==> src/rtl/qlf_k6n10f_dsp_cfg_pkg.sv <==
// ============================================================================
// Module   : qlf_k6n10f_dsp_cfg_pkg
// Purpose  : Shared widths, MODE_BITS field offsets and loader state encoding.
//            Build option: QL_DSP_CFG_PARITY_EN appends an even-parity bit.
// Revision : 1.0
// ============================================================================
`default_nettype none

package qlf_k6n10f_dsp_cfg_pkg;

    localparam int MODE_W     = 93;
    localparam int COEFF_W    = 20;
    localparam int NUM_COEFF  = 4;
    localparam int CNT_W      = 7;
`ifdef QL_DSP_CFG_PARITY_EN
    localparam int FRAME_LEN  = MODE_W + 1;
`else
    localparam int FRAME_LEN  = MODE_W;
`endif

    localparam int COEFF0_LSB    = 0;
    localparam int FRACTURED_BIT = 80;
    localparam int OSEL_LSB      = 81;
    localparam int SAT_BIT       = 84;
    localparam int SHR_LSB       = 85;
    localparam int ROUND_BIT     = 91;
    localparam int REGIN_BIT     = 92;

    typedef enum logic [1:0] {
        IDLE    = 2'd0,
        SHIFT   = 2'd1,
        CHECK   = 2'd2,
        PENDING = 2'd3
    } state_e;

    // A fractured tile only uses the low half of each coefficient.
    function automatic logic fields_invalid(input logic [MODE_W-1:0] m);
        logic hi_set;
        hi_set = 1'b0;
        for (int n = 0; n < NUM_COEFF; n++) begin
            hi_set = hi_set | (|m[COEFF0_LSB + n*COEFF_W + COEFF_W/2 +: COEFF_W/2]);
        end
        return m[FRACTURED_BIT] & hi_set;
    endfunction

endpackage

`default_nettype wire

==> src/rtl/qlf_dsp_cfg_shifter.sv <==
// ============================================================================
// Module   : qlf_dsp_cfg_shifter
// Purpose  : Shadow shift register (LSB-in) with bit counter and last-bit flag.
// Revision : 1.0
// ============================================================================
`default_nettype none

module qlf_dsp_cfg_shifter
    import qlf_k6n10f_dsp_cfg_pkg::*;
(
    input  logic                 clock_i,
    input  logic                 reset_ni,
    input  logic                 clear_i,
    input  logic                 shift_i,
    input  logic                 bit_i,
    output logic [FRAME_LEN-1:0] shadow_o,
    output logic                 last_o
);

    logic [FRAME_LEN-1:0] shadow_q, shadow_d;
    logic [CNT_W-1:0]     cnt_q, cnt_d;

    always_comb begin
        shadow_d = shadow_q;
        cnt_d    = cnt_q;
        if (clear_i) begin
            shadow_d = '0;
            cnt_d    = '0;
        end else if (shift_i) begin
            shadow_d = {shadow_q[FRAME_LEN-2:0], bit_i};
            cnt_d    = cnt_q + 1'b1;
        end
    end

    always_ff @(posedge clock_i or negedge reset_ni) begin
        if (!reset_ni) begin
            shadow_q <= '0;
            cnt_q    <= '0;
        end else begin
            shadow_q <= shadow_d;
            cnt_q    <= cnt_d;
        end
    end

    assign shadow_o = shadow_q;
    assign last_o   = (cnt_q == CNT_W'(FRAME_LEN - 1));

endmodule

`default_nettype wire

==> src/rtl/qlf_dsp_mode_cfg_loader.sv <==
// ============================================================================
// Module   : qlf_dsp_mode_cfg_loader
// Purpose  : Serial loader for QL_DSP2 MODE_BITS: shift, validate, stage, commit.
//            Build option: QL_DSP_CFG_PARITY_EN enables trailing even parity.
// Revision : 1.0
// ============================================================================
`default_nettype none

module qlf_dsp_mode_cfg_loader
    import qlf_k6n10f_dsp_cfg_pkg::*;
(
    input  logic                         clock_i,
    input  logic                         reset_ni,
    input  logic                         cfg_start_i,
    input  logic                         cfg_bit_i,
    input  logic                         cfg_valid_i,
    output logic                         cfg_ready_o,
    input  logic                         commit_i,
    output logic                         busy_o,
    output logic                         pending_o,
    output logic                         done_o,
    output logic                         err_o,
    output logic [MODE_W-1:0]            mode_bits_o,
    output logic                         fractured_o,
    output logic [2:0]                   output_select_o,
    output logic [5:0]                   shift_right_o,
    output logic                         saturate_enable_o,
    output logic                         round_o,
    output logic                         register_inputs_o,
    output logic [NUM_COEFF*COEFF_W-1:0] coeff_o
);

    state_e               state_q, state_d;
    logic                 err_q, err_d;
    logic                 done_q, done_d;
    logic [MODE_W-1:0]    active_q, active_d;

    logic                 sh_clear;
    logic                 sh_shift;
    logic                 sh_last;
    logic [FRAME_LEN-1:0] shadow;
    logic [MODE_W-1:0]    data;
    logic                 parity_ok;

    qlf_dsp_cfg_shifter u_shifter (
        .clock_i  (clock_i),
        .reset_ni (reset_ni),
        .clear_i  (sh_clear),
        .shift_i  (sh_shift),
        .bit_i    (cfg_bit_i),
        .shadow_o (shadow),
        .last_o   (sh_last)
    );

`ifdef QL_DSP_CFG_PARITY_EN
    assign data      = shadow[FRAME_LEN-1:1];
    assign parity_ok = ~^shadow;
`else
    assign data      = shadow;
    assign parity_ok = 1'b1;
`endif

    always_comb begin
        state_d  = state_q;
        err_d    = err_q;
        done_d   = 1'b0;
        active_d = active_q;
        sh_clear = 1'b0;
        sh_shift = 1'b0;
        case (state_q)
            IDLE: begin
                if (cfg_start_i) begin
                    state_d  = SHIFT;
                    err_d    = 1'b0;
                    sh_clear = 1'b1;
                end
            end
            SHIFT: begin
                // A restart wins over a bit presented in the same cycle.
                if (cfg_start_i) begin
                    sh_clear = 1'b1;
                end else if (cfg_valid_i) begin
                    sh_shift = 1'b1;
                    if (sh_last) begin
                        state_d = CHECK;
                    end
                end
            end
            CHECK: begin
                if (fields_invalid(data) || !parity_ok) begin
                    err_d    = 1'b1;
                    sh_clear = 1'b1;
                    state_d  = IDLE;
                end else begin
                    state_d  = PENDING;
                end
            end
            PENDING: begin
                if (commit_i) begin
                    active_d = data;
                    done_d   = 1'b1;
                    state_d  = IDLE;
                end
                if (cfg_start_i) begin
                    sh_clear = 1'b1;
                    state_d  = SHIFT;
                end
            end
            default: state_d = IDLE;
        endcase
    end

    always_ff @(posedge clock_i or negedge reset_ni) begin
        if (!reset_ni) begin
            state_q  <= IDLE;
            err_q    <= 1'b0;
            done_q   <= 1'b0;
            active_q <= '0;
        end else begin
            state_q  <= state_d;
            err_q    <= err_d;
            done_q   <= done_d;
            active_q <= active_d;
        end
    end

    assign cfg_ready_o       = (state_q == SHIFT);
    assign busy_o            = (state_q != IDLE);
    assign pending_o         = (state_q == PENDING);
    assign done_o            = done_q;
    assign err_o             = err_q;
    assign mode_bits_o       = active_q;
    assign fractured_o       = active_q[FRACTURED_BIT];
    assign output_select_o   = active_q[OSEL_LSB +: 3];
    assign shift_right_o     = active_q[SHR_LSB +: 6];
    assign saturate_enable_o = active_q[SAT_BIT];
    assign round_o           = active_q[ROUND_BIT];
    assign register_inputs_o = active_q[REGIN_BIT];
    assign coeff_o           = active_q[COEFF0_LSB +: NUM_COEFF*COEFF_W];

endmodule

`default_nettype wire
==> config.mk <==
export PLATFORM = asap7
export DESIGN_NAME = qlf_dsp_mode_cfg_loader
export DESIGN_NICKNAME = d
export VERILOG_FILES = /design/src/rtl/qlf_k6n10f_dsp_cfg_pkg.sv /design/src/rtl/qlf_dsp_cfg_shifter.sv /design/src/rtl/qlf_dsp_mode_cfg_loader.sv
export SDC_FILE = /design/constraint.sdc
export NUM_CORES = 1
export LEC_CHECK = 0
export BUFFER_PORTS_ARGS = -buffer_cell BUFx3_ASAP7_75t_R
export CORE_AREA = 1 1 16.8 17
export CORNER = WC
export CTS_CLUSTER_DIAMETER = 20
export CTS_CLUSTER_SIZE = 25
export DETAILED_ROUTE_END_ITERATION = 12
export DIE_AREA = 0 0 17.8 18
export GPL_ROUTABILITY_DRIVEN = 0
export PLACE_DENSITY = 0.83
export SKIP_CTS_REPAIR_TIMING = 1
export SLEW_MARGIN = 20
export SYNTH_ARGS = -nofsm -noshare
export SYNTH_HDL_FRONTEND = slang
export SYNTH_SLANG_ARGS = --single-unit
==> constraint.sdc <==
# times in ps, capacitances in fF
create_clock -name clock_i -period 1330 [get_ports clock_i]
set_input_delay 133 -clock clock_i [delete_from_list [all_inputs] [get_ports clock_i]]
set_output_delay 133 -clock clock_i [all_outputs]
set_load 0.5 [all_outputs]
==> run_results.csv, run 1 <==
group,metric,value,unit
cts,cts_buffers,17,
timing,finalSetupViolations,0,
detailed_routing,drtAntennaViolNets,0,
timing,tightest_slew,279,ps
setup_path,cp.arrival,757,ps
synth,yosysTopAreaCell,"DFFASRHQNx1",
synth,synthXorXnorAreaFrac,0.561,%
floorplan,die_area,320,µm²
timing,min_period_over_period,49.9,%
synth,synth_area,143,µm²
detailed_routing,via_per_inst,6.71,
synth,ys_top_cells_by_area,"DFFASRHQNx1, NAND2x1, BUFx2",
timing,relSlewSlack,12.7,%
synth,synth_warnings,1,
cts,h-tree-depth,4,
power_and_ir_drop,vdd_drop_max,0.779,mV
grt,grt-ovfl-total,0,
synth,synth_compound_area_share,7.37,%
synth,syn_area_per_cell,0.146,µm²
synth,yosys.area_share.adder,0,%
final_layout,fin_util,67.7,%
cts,clock_sinks,197,
setup_path,cp.required,1422,ps
grt,grt_pass1_vias,8410,
grt,grt_max_degree,84,
timing,slew_violations,0,
floorplan,die_height,18,µm
detailed_routing,vias,9232,
timing,max_freq,1.51,GHz
detailed_routing,drtPass1Iterations,4,
setup_path,crit_fanout,73,
floorplan,initial_utilization,57.9,%
synth,syn_inst,979,
synth,synth-seq-area-share,52.2,%
power_and_ir_drop,leakage,2.02,µW
synth,synth_seq_cells,197,
synth,synth_cell_types,26,
power_and_ir_drop,powerDensity,1350,mW/mm²
grt,grt.total_usage,9.72,%
final_layout,fin_nets,1252,
synth,synth-main-ff-cell,"DFFASRHQNx1",
timing,fin_skew,9.72,ps
synth,synthSimpleGateAreaFrac,27.3,%
floorplan,placementRows,58,
cts,cts_tree,"done",
floorplan,coreArea,247,µm²
setup_path,endpoint_kind,"register",
cts,clockBufferDepth,2,
detailed_routing,drcViolationCount,0,
status,status,"finished, final reports clean",
floorplan,die_w,17.8,µm
setup_path,startpoint_type,"register",
synth,synth_comb_area_leader,"simple AND/OR/NAND/NOR gates",
detailed_routing,drt-initial-drc-count,289,
run,maxCapViolations,0,
cts,path_clk_slew,28,ps
detailed_routing,detail_route.wirelength,2.60,mm
timing,setup_tns,0,ps
worst_hold_path,hp-class,"in -> async",
timing,fin_crit,664,ps
synth,yosysTopAreaCellShare,52.2,%
setup_path,worstSetupPathType,"reg -> reg",
final_layout,insertedDiodeCount,0,
timing,finalHoldViolCount,0,
place,hpwlAfterDp,1.72,mm
cts,root_buffer,"BUFx4",
synth,async_reset_ff_share,100,%
timing,rsz0062_at_grt,"false",
place,port_buffers,196,
final_layout,drive_above_1_share,34.2,%
cts,worstSkewPairLatency,126,ps
detailed_routing,wl_per_cell,1.89,µm
final_layout,area_growth,17.0,%
grt,grt_pass1_wl,4.18,mm
floorplan,boundaryPins,197,
## power breakdown
part / internal, µW / switching [µW]
registers: 86.5 / 6.19
logic: 10.6 / 14.7
clock network: 53.4 / 51.8
## routing by layer
layer | vias up | routed length, µm | track usage [%]
M4 | 122 | 259 | 2.94
M6 | 0 | 0 | 0
M3 | 611 | 1340 | 19.7
M7 | - | 0 | 0
M5 | 0 | 84 | 2.65
M2 | 5127 | 922 | 22.6
M1 | 3372 | - | -
## Yosys cell counts (2+ instances only)
| cell type | number |
|---|---|
| OAI21x1 | 3 |
| AND4x2 | 80 |
| OA21x2 | 93 |
| BUFx12f | 9 |
| DFFASRHQNx1 | 197 |
| AND2x2 | 4 |
| OR4x1 | 3 |
| AND4x1 | 24 |
| AND3x1 | 8 |
| BUFx2 | 149 |
| AO21x1 | 4 |
| OR5x1 | 2 |
| NOR2x1 | 4 |
| OR3x1 | 3 |
| XOR2x2 | 3 |
| AND5x1 | 4 |
| BUFx3 | 3 |
| NAND2x1 | 279 |
| XNOR2x2 | 2 |
| INVx1 | 99 |
## worst max-delay path, stage by stage, from the launching register on
cell and delay, ps:
DFFASRHQNx1 135, NOR2x1 45, AND2x2 98, BUFx2 107
BUFx5 116, OA21x2 72
## stage by stage
stage | hold WS [ps] | instances | setup slack [ps] | instance area [µm²] | power, µW
6_report | 3.60 | 1375 | 666 | 167 | 225
3_5_place_dp | 90.8 | 1337 | 693 | 160 | 121
4_1_cts | 17.2 | 1369 | 687 | 166 | 225
2_1_floorplan | 80.0 | 1175 | 876 | 152 | 115
5_1_grt | 8.77 | 1375 | 655 | 167 | 232
3_3_place_gp | 91.5 | 1337 | 702 | 160 | 121
## path summary, 6_finish.rpt
check | depth (start not counted) | to | startpoint | slack, ps
worst max-delay path | 5 | mode_bits_o[46] | state_q[0] | 666
worst min-delay path | 1 | mode_bits_o[7] | reset_ni | 4
worst max register to register | 5 | mode_bits_o[46] | state_q[0] | 666
worst min register to register | 1 | err_o | err_o | 93
max in group asynchronous | 2 | u_shifter.shadow_o[17] | reset_ni | 1039
min in group clock_i | 3 | u_shifter.shadow_o[0] | cfg_bit_i | 57
## layout by cell type, fill, tap and decap left out, types with 3 or more instances in the layout
cell and instances:
NAND2x1 279, BUFx3 199, DFFASRHQNx1 197, TIEHIx1 197
INVx1 99, OA21x2 93, AND4x2 80, AND4x1 24
BUFx10 19, AND3x1 8, BUFx5 6, AND2x2 4
NOR2x1 4, AND5x1 4, OR3x1 3, OR4x1 3
AO21x1 3, OAI21x1 3, XOR2x2 3, BUFx2 3
INVx6 3
## sequential cells by signal, indices dropped and copies added, names as in the netlist
| signal | flops |
|---|---|
| u_shifter.cnt_q | 7 |
| err_o | 1 |
| mode_bits_o | 93 |
| state_q | 2 |
| u_shifter.shadow_o | 93 |
| done_o | 1 |
## final cells by class
| type | count | area [µm²] |
|---|---|---|
| inverter | 100 | 4.39 |
| fill | 1249 | 79.7 |
| clock buffer | 22 | 4.10 |
| clock inverter | 10 | 1.69 |
| timing repair buffer | 213 | 20.0 |
| sequential | 197 | 74.7 |
| tie | 197 | 8.62 |
| multi-input combinational | 520 | 50.4 |
| tap | 116 | 3.38 |
## kinds of logic after synthesis
group / count (synthesis)
AOI/OAI and AO/OA: 103
other: 1
and+or+nand+nor: 412
DFF: 197
xor gates and xnor gates: 5
buffers and inverters: 261
No activity file was read; power rests on OpenSTA's default activity.
==> run 2, diff against run 1 <==
--- a/config.mk
+++ b/config.mk
@@ -5,15 +5,16 @@
 export SDC_FILE = /design/constraint.sdc
 export NUM_CORES = 1
 export LEC_CHECK = 0
+export ABC_AREA = 1
 export BUFFER_PORTS_ARGS = -buffer_cell BUFx3_ASAP7_75t_R
-export CORE_AREA = 1 1 16.8 17
+export CORE_AREA = 1 1 17.4 17.6
 export CORNER = WC
 export CTS_CLUSTER_DIAMETER = 20
 export CTS_CLUSTER_SIZE = 25
 export DETAILED_ROUTE_END_ITERATION = 12
-export DIE_AREA = 0 0 17.8 18
+export DIE_AREA = 0 0 18.4 18.6
 export GPL_ROUTABILITY_DRIVEN = 0
-export PLACE_DENSITY = 0.83
+export PLACE_DENSITY = 0.81
 export SKIP_CTS_REPAIR_TIMING = 1
 export SLEW_MARGIN = 20
 export SYNTH_ARGS = -nofsm -noshare
==> constraint.sdc (replaced) <==
# times in ps, capacitances in fF
create_clock -name clock_i -period 640 [get_ports clock_i]
set_input_delay 64 -clock clock_i [delete_from_list [all_inputs] [get_ports clock_i]]
set_output_delay 64 -clock clock_i [all_outputs]
set_load 0.5 [all_outputs]
==> run_results.csv, run 2 <==
group,metric,value,unit
timing,worst_hold_slack,9.71,ps
setup_path,r2r_cells,9,
grt,grt_pass1_vias,8828,
synth,ys_top_cells_by_area,"DFFASRHQNx1, AOI21x1, NAND2x1",
setup_path,crit_fanout,41,
synth,synth_seq_cells,197,
final_layout,layout_commonest_cell,"BUFx3",
floorplan,die_height,18.6,µm
synth,async_reset_ff_share,100,%
detailed_routing,wl_per_cell,1.69,µm
timing,finalHoldViolCount,0,
timing,rsz0062_at_grt,"false",
cts,worstSkewPairLatency,130,ps
cts,h-tree-depth,4,
detailed_routing,vias,9481,
place,placed_cell_area,168,µm²
grt,grt_max_degree,95,
final_layout,fill_cells,1459,
detailed_routing,drtAntennaViolNets,0,
timing,max_freq,1.82,GHz
power_and_ir_drop,leakage,2.21,µW
setup_path,path_cells,"INVx2 -> NOR2x2 -> NAND2x2 -> BUFx6f -> BUFx16f -> BUFx16f -> NAND2x1 -> OA21x2 -> AOI21x1",
setup_path,endpoint_kind,"register",
floorplan,boundaryPins,197,
synth,syn_area_per_cell,0.137,µm²
timing,relSlewSlack,18.8,%
worst_hold_path,hold_path_depth,5,
floorplan,placementRows,61,
final_layout,area_growth,15.6,%
timing,finalSetupViolations,0,
final_layout,regArea,74.7,µm²
setup_path,worstSetupPathType,"reg -> reg",
worst_hold_path,hp-class,"in -> reg",
timing,fin_crit,549,ps
cts,cts_buffers,17,
setup_path,cpPeakStageDelay,119,ps
timing,fin_skew,9.80,ps
timing,setup_tns,0,ps
detailed_routing,drtPass1Iterations,4,
synth,syn_inst,1101,
cts,clockBufferDepth,2,
floorplan,die_w,18.4,µm
place,hpwlAfterDp,1.80,mm
place,dp.cells,1475,
run,maxCapViolations,0,
detailed_routing,drt-initial-drc-count,207,
final_layout,multi_input_area,53.6,µm²
synth,synth-main-ff-cell,"DFFASRHQNx1",
setup_path,slowest_stage,"DFFASRHQNx1",
synth,synth_area,151,µm²
timing,min_period_over_period,85.7,%
setup_path,startpoint_type,"register",
detailed_routing,via_per_inst,6.27,
synth,synth_warnings,1,
final_layout,final_area,174,µm²
final_layout,layout_common_cells,"BUFx3, DFFASRHQNx1, TIEHIx1, INVx1, NAND2x1",
timing,slew_violations,0,
synth,yosysMostFrequentCell,"DFFASRHQNx1",
setup_path,worst-path-buf-inv,4,
power_and_ir_drop,powerDensity,3180,mW/mm²
synth,synth_cell_types,23,
grt,grt-ovfl-total,0,
cts,cts_tree,"done",
setup_path,cp.arrival,637,ps
grt,grt_pass1_wl,4.14,mm
final_layout,drive_above_1_share,26.3,%
floorplan,coreArea,269,µm²
cts,clock_sinks,197,
detailed_routing,detail_route.wirelength,2.56,mm
floorplan,initial_utilization,56.0,%
setup_path,path_delay_family,"buffers and inverters",
setup_path,crit_top_cell,"BUFx16f",
synth,yosysTopAreaCellShare,49.5,%
place,port_buffers,196,
timing,tightest_slew,260,ps
detailed_routing,drcViolationCount,0,
synth,yosysTopAreaCell,"DFFASRHQNx1",
cts,path_clk_slew,30,ps
setup_path,cp_num_cells,9,
floorplan,die_area,342,µm²
status,status,"finished, final reports clean",
setup_path,cp.required,728,ps
grt,grt.total_usage,9.01,%
final_layout,final_cells,1512,
synth,synth-seq-area-share,49.5,%
synth,synth_top_cells_by_count,"DFFASRHQNx1, INVx1, BUFx2",
final_layout,fin_nets,1385,
cts,root_buffer,"BUFx4",
final_layout,insertedDiodeCount,0,
power_and_ir_drop,vdd_drop_max,2.16,mV
## run 2: cell count changes in the layout (fill, tap and decap cells not counted), moves of 8 or more
cell / change
AO21x1: +92
AOI21x1: +103
NAND2x1: -161
NOR2x1: +102
INVx1: +96
BUFx6f: +8
AND4x2: -80
AND4x1: -24
## run 2: area by class of cell
cell class / count / share of cell area (%)
well taps: 122 / 2.04
multi-input cells: 550 / 30.7
inverters: 197 / 4.96
clock buffers: 19 / 2.15
tie cells: 197 / 4.94
clock inverters: 11 / 0.786
repair buffers: 219 / 11.6
flip-flops and latches: 197 / 42.8
## run 2: final timing paths
check,from,endpoint,slack (ps)
min in group asynchronous,reset_ni,u_shifter.shadow_o[7],17
hold / removal,cfg_bit_i,u_shifter.shadow_o[0],10
hold reg to reg,u_shifter.shadow_o[35],u_shifter.shadow_o[36],98
max in group asynchronous,reset_ni,u_shifter.shadow_o[30],555
setup reg to reg,state_q[1],u_shifter.shadow_o[78],91
setup / recovery,state_q[1],u_shifter.shadow_o[78],91
## run 2: cell families (layout without fill, tap and decap cells)
family | Yosys count | in the layout | share of synthesized area (%)
flip-flops | 197 | 197 | 49.5
AND/OR/NAND/NOR | 244 | 244 | 14.5
buffers and inverters | 353 | 446 | 15.0
AO/OA/AOI/OAI | 300 | 300 | 20.4
XOR/XNOR | 6 | 6 | 0.638
other | 1 | 197 | 0.0290
## run 2: metrics by stage
| stage | worst slack (ps) | power [µW] | util [%] |
|---|---|---|---|
| after floorplan | 248 | 351 | - |
| after global placement | 145 | 343 | 62.4 |
| after detailed placement | 129 | 344 | 62.4 |
| after CTS | 125 | 555 | 64.3 |
| after global routing | 79.5 | 575 | 64.7 |
| final | 91.2 | 555 | 64.7 |
## run 2: report_power, final
group / internal (µW) / total, µW / switching, µW
clock network: 104 / 211 / 106
registers: 166 / 171 / 4.71
logic: 39.0 / 172 / 131
## run 2: routing by layer
metal  vias up  wire (µm)  track usage [%]  part of all wire [%]
M1        3627          -                -                     -
M2        5194        931             20.6                    36
M3         539       1260             18.1                    49
M4         121        268             3.35                    10
M5           0         90             2.57                   3.5
M6           0          0                0                     0
M7           -          0                0                     0
## run 2: worst register-to-register path, delay by kind of cell (launching register included)
kind	cells	stage delay (ps)
compound gates	2	50
flops	1	119
simple gates	3	135
buf+inv	4	207
==> run 3, diff against run 2 <==
--- a/config.mk
+++ b/config.mk
@@ -7,16 +7,18 @@
 export LEC_CHECK = 0
 export ABC_AREA = 1
 export BUFFER_PORTS_ARGS = -buffer_cell BUFx3_ASAP7_75t_R
-export CORE_AREA = 1 1 17.4 17.6
+export CORE_AREA = 1 1 16.5 16.7
 export CORNER = WC
 export CTS_CLUSTER_DIAMETER = 20
 export CTS_CLUSTER_SIZE = 25
 export DETAILED_ROUTE_END_ITERATION = 12
-export DIE_AREA = 0 0 18.4 18.6
+export DIE_AREA = 0 0 17.5 17.7
 export GPL_ROUTABILITY_DRIVEN = 0
-export PLACE_DENSITY = 0.81
+export PLACE_DENSITY = 0.82
 export SKIP_CTS_REPAIR_TIMING = 1
 export SLEW_MARGIN = 20
 export SYNTH_ARGS = -nofsm -noshare
 export SYNTH_HDL_FRONTEND = slang
+export SYNTH_HIERARCHICAL = 1
+export SYNTH_MINIMUM_KEEP_SIZE = 0
 export SYNTH_SLANG_ARGS = --single-unit
==> run_results.csv, run 3 <==
group,metric,value,unit
detailed_routing,drt-initial-drc-count,230,
grt,grt.total_usage,8.79,%
final_layout,fin_nets,1200,
grt,grt-ovfl-total,0,
grt,grt_pass1_wl,3.64,mm
floorplan,placementRows,57,
synth,syn_area_per_cell,0.150,µm²
power_and_ir_drop,swShare,39.0,%
power_and_ir_drop,vdd_drop_max,1.70,mV
cts,worstSkewPairLatency,125,ps
synth,synth_area,134,µm²
place,port_buffers,196,
cts,clock_sinks,197,
place,pre_cts_slack,72.9,ps
final_layout,area_growth,17.7,%
floorplan,die_area,310,µm²
detailed_routing,vias,8206,
setup_path,endpoint_kind,"register",
detailed_routing,detail_route.wirelength,2.23,mm
final_layout,insertedDiodeCount,0,
timing,setup_tns,0,ps
worst_hold_path,hp-class,"in -> reg",
timing,fin_crit,579,ps
synth,synth_top_cells_by_count,"DFFASRHQNx1, INVx1, NOR2x1",
detailed_routing,top_layer_used,"M5",
floorplan,initial_utilization,56.5,%
place,hpwlAfterDp,1.60,mm
final_layout,layout_common_cells,"DFFASRHQNx1, TIEHIx1, INVx1, BUFx3, NOR2x1",
synth,synth-main-ff-cell,"DFFASRHQNx1",
timing,max_freq,1.73,GHz
detailed_routing,via_per_inst,6.22,
power_and_ir_drop,finalPower,501,µW
floorplan,die_height,17.7,µm
power_and_ir_drop,leakage,1.96,µW
timing,fin_skew,8.81,ps
setup_path,crit_fanout,27,
run,maxCapViolations,0,
timing,relSlewSlack,32.7,%
synth,synth_seq_cells,197,
cts,path_clk_slew,26,ps
synth,yosysTopAreaCellShare,55.6,%
detailed_routing,wl_per_cell,1.69,µm
status,status,"finished, final reports clean",
power_and_ir_drop,seq_power_share,33.8,%
final_layout,fill_cells,1227,
timing,finalSetupViolations,0,
setup_path,startpoint_type,"register",
cts,cts_tree,"done",
timing,min_period_over_period,90.4,%
cts,clockBufferDepth,2,
detailed_routing,wl_m3,1.14,mm
detailed_routing,wl_m4,203,µm
detailed_routing,drcViolationCount,0,
setup_path,cp.arrival,693,ps
cts,h-tree-depth,4,
floorplan,die_w,17.5,µm
power_and_ir_drop,powerDensity,3170,mW/mm²
detailed_routing,drtAntennaViolNets,0,
power_and_ir_drop,clkPwrFrac,40.8,%
synth,ys_top_cells_by_area,"DFFASRHQNx1, NOR2x1, AO22x2",
timing,finalHoldViolCount,0,
grt,grt_pass1_vias,7689,
detailed_routing,drtPass1Iterations,4,
final_layout,drive_above_1_share,28.4,%
cts,cts_buffers,17,
timing,setup_ws,61.3,ps
setup_path,cp.required,754,ps
power_and_ir_drop,p_switching,196,µW
power_and_ir_drop,intPower,303,µW
timing,slew_violations,0,
timing,rsz0062_at_grt,"false",
grt,grt_max_degree,96,
power_and_ir_drop,p_comb_share,25.3,%
timing,tightest_slew,215,ps
synth,async_reset_ff_share,100,%
synth,yosysTopAreaCell,"DFFASRHQNx1",
cts,root_buffer,"BUFx4",
floorplan,coreArea,238,µm²
synth,synth-seq-area-share,55.6,%
synth,synth_warnings,33,
detailed_routing,wl_m2,803,µm
synth,yosysMostFrequentCell,"DFFASRHQNx1",
synth,synth_cell_types,28,
synth,syn_inst,898,
floorplan,boundaryPins,197,
setup_path,worstSetupPathType,"reg -> reg",
==> run 3: cell types whose count changed in the layout (fill, tap and decap cells not counted), moves of 5 or more <==
cell,delta
AO21x1,-7
AO21x2,+9
AO22x1,+23
AO22x2,+70
AOI21x1,-100
INVx6,-5
NAND2x1,-103
NOR2x1,+19
OA21x2,-98
==> run 3: worst max-delay path, stage by stage (launching register included) <==
cell         delay, ps
DFFASRHQNx1         88
INVx1               37
NOR2x1              30
NAND2x1             27
NOR2x1              24
NAND3x1             25
OAI21x1             26
NAND2x1             37
AND2x2              54
INVx4               23
NAND2x2             44
INVx4               44
BUFx6f              53
AO22x2              48
==> run 3: logic make-up (layout without fill, tap and decap cells) <==
group | count (synthesis) | in the layout | synth area share [%]
buffers and inverters | 335 | 448 | 16.1
other | 2 | 197 | 0.0651
flip-flops | 197 | 197 | 55.6
AO/OA/AOI/OAI | 201 | 201 | 17.3
AND/OR/NAND/NOR | 163 | 163 | 11.0
==> run 3: area by class of cell <==
class | count | area [µm²] | share of cell area [%]
Sequential cell | 197 | 74.7 | 47.2
Multi-Input combinational cell | 364 | 38.0 | 24.0
Timing Repair Buffer | 216 | 19.6 | 12.4
Inverter | 201 | 8.92 | 5.64
Tie cell | 197 | 8.62 | 5.45
Clock buffer | 21 | 3.89 | 2.46
Tap cell | 114 | 3.32 | 2.10
Clock inverter | 10 | 1.09 | 0.692
==> run 3: layer usage <==
| layer | vias up | track usage (%) |
|---|---|---|
| M2 | 4520 | 20.1 |
| M6 | 0 | 0 |
| M4 | 134 | 2.59 |
| M1 | 3074 | - |
| M3 | 478 | 17.7 |
| M5 | 0 | 3.01 |
| M7 | - | 0 |
==> run 3: power by group through the flow <==
stage / combinational, µW / clock [µW] / sequential (µW)
3_3_place_gp: 121 / 0 / 173
4_1_cts: 122 / 206 / 169
3_5_place_dp: 122 / 0 / 173
2_1_floorplan: 144 / 0 / 173
6_report: 127 / 205 / 169
5_1_grt: 135 / 215 / 170
==> run 3: stage by stage <==
step / hold WS (ps) / cells / util, % / cell area, µm²
floorplan: 35.8 / 1093 / - / 143
global placement: 86.6 / 1279 / 63.9 / 152
global route: 3.07 / 1320 / 66.5 / 158
CTS: -37.8 / 1310 / 66.0 / 157
detailed placement: 89.0 / 1279 / 63.9 / 152
finish: 9.87 / 1320 / 66.5 / 158
==> run 3: worst paths after layout <==
check                                  startpoint                     end  slack (ps)  cells past startpoint
min reg2reg                    u_shifter/cnt_q[1]      u_shifter/cnt_q[1]          89                      1
max reg2reg                u_shifter/shadow_o[13]  u_shifter/shadow_o[63]          61                     13
max                        u_shifter/shadow_o[13]  u_shifter/shadow_o[63]          61                     13
max in group asynchronous                reset_ni  u_shifter/shadow_o[38]         452                      5
min                                      commit_i              state_q[0]          10                      5
min in group asynchronous                reset_ni         mode_bits_o[38]          16                      4
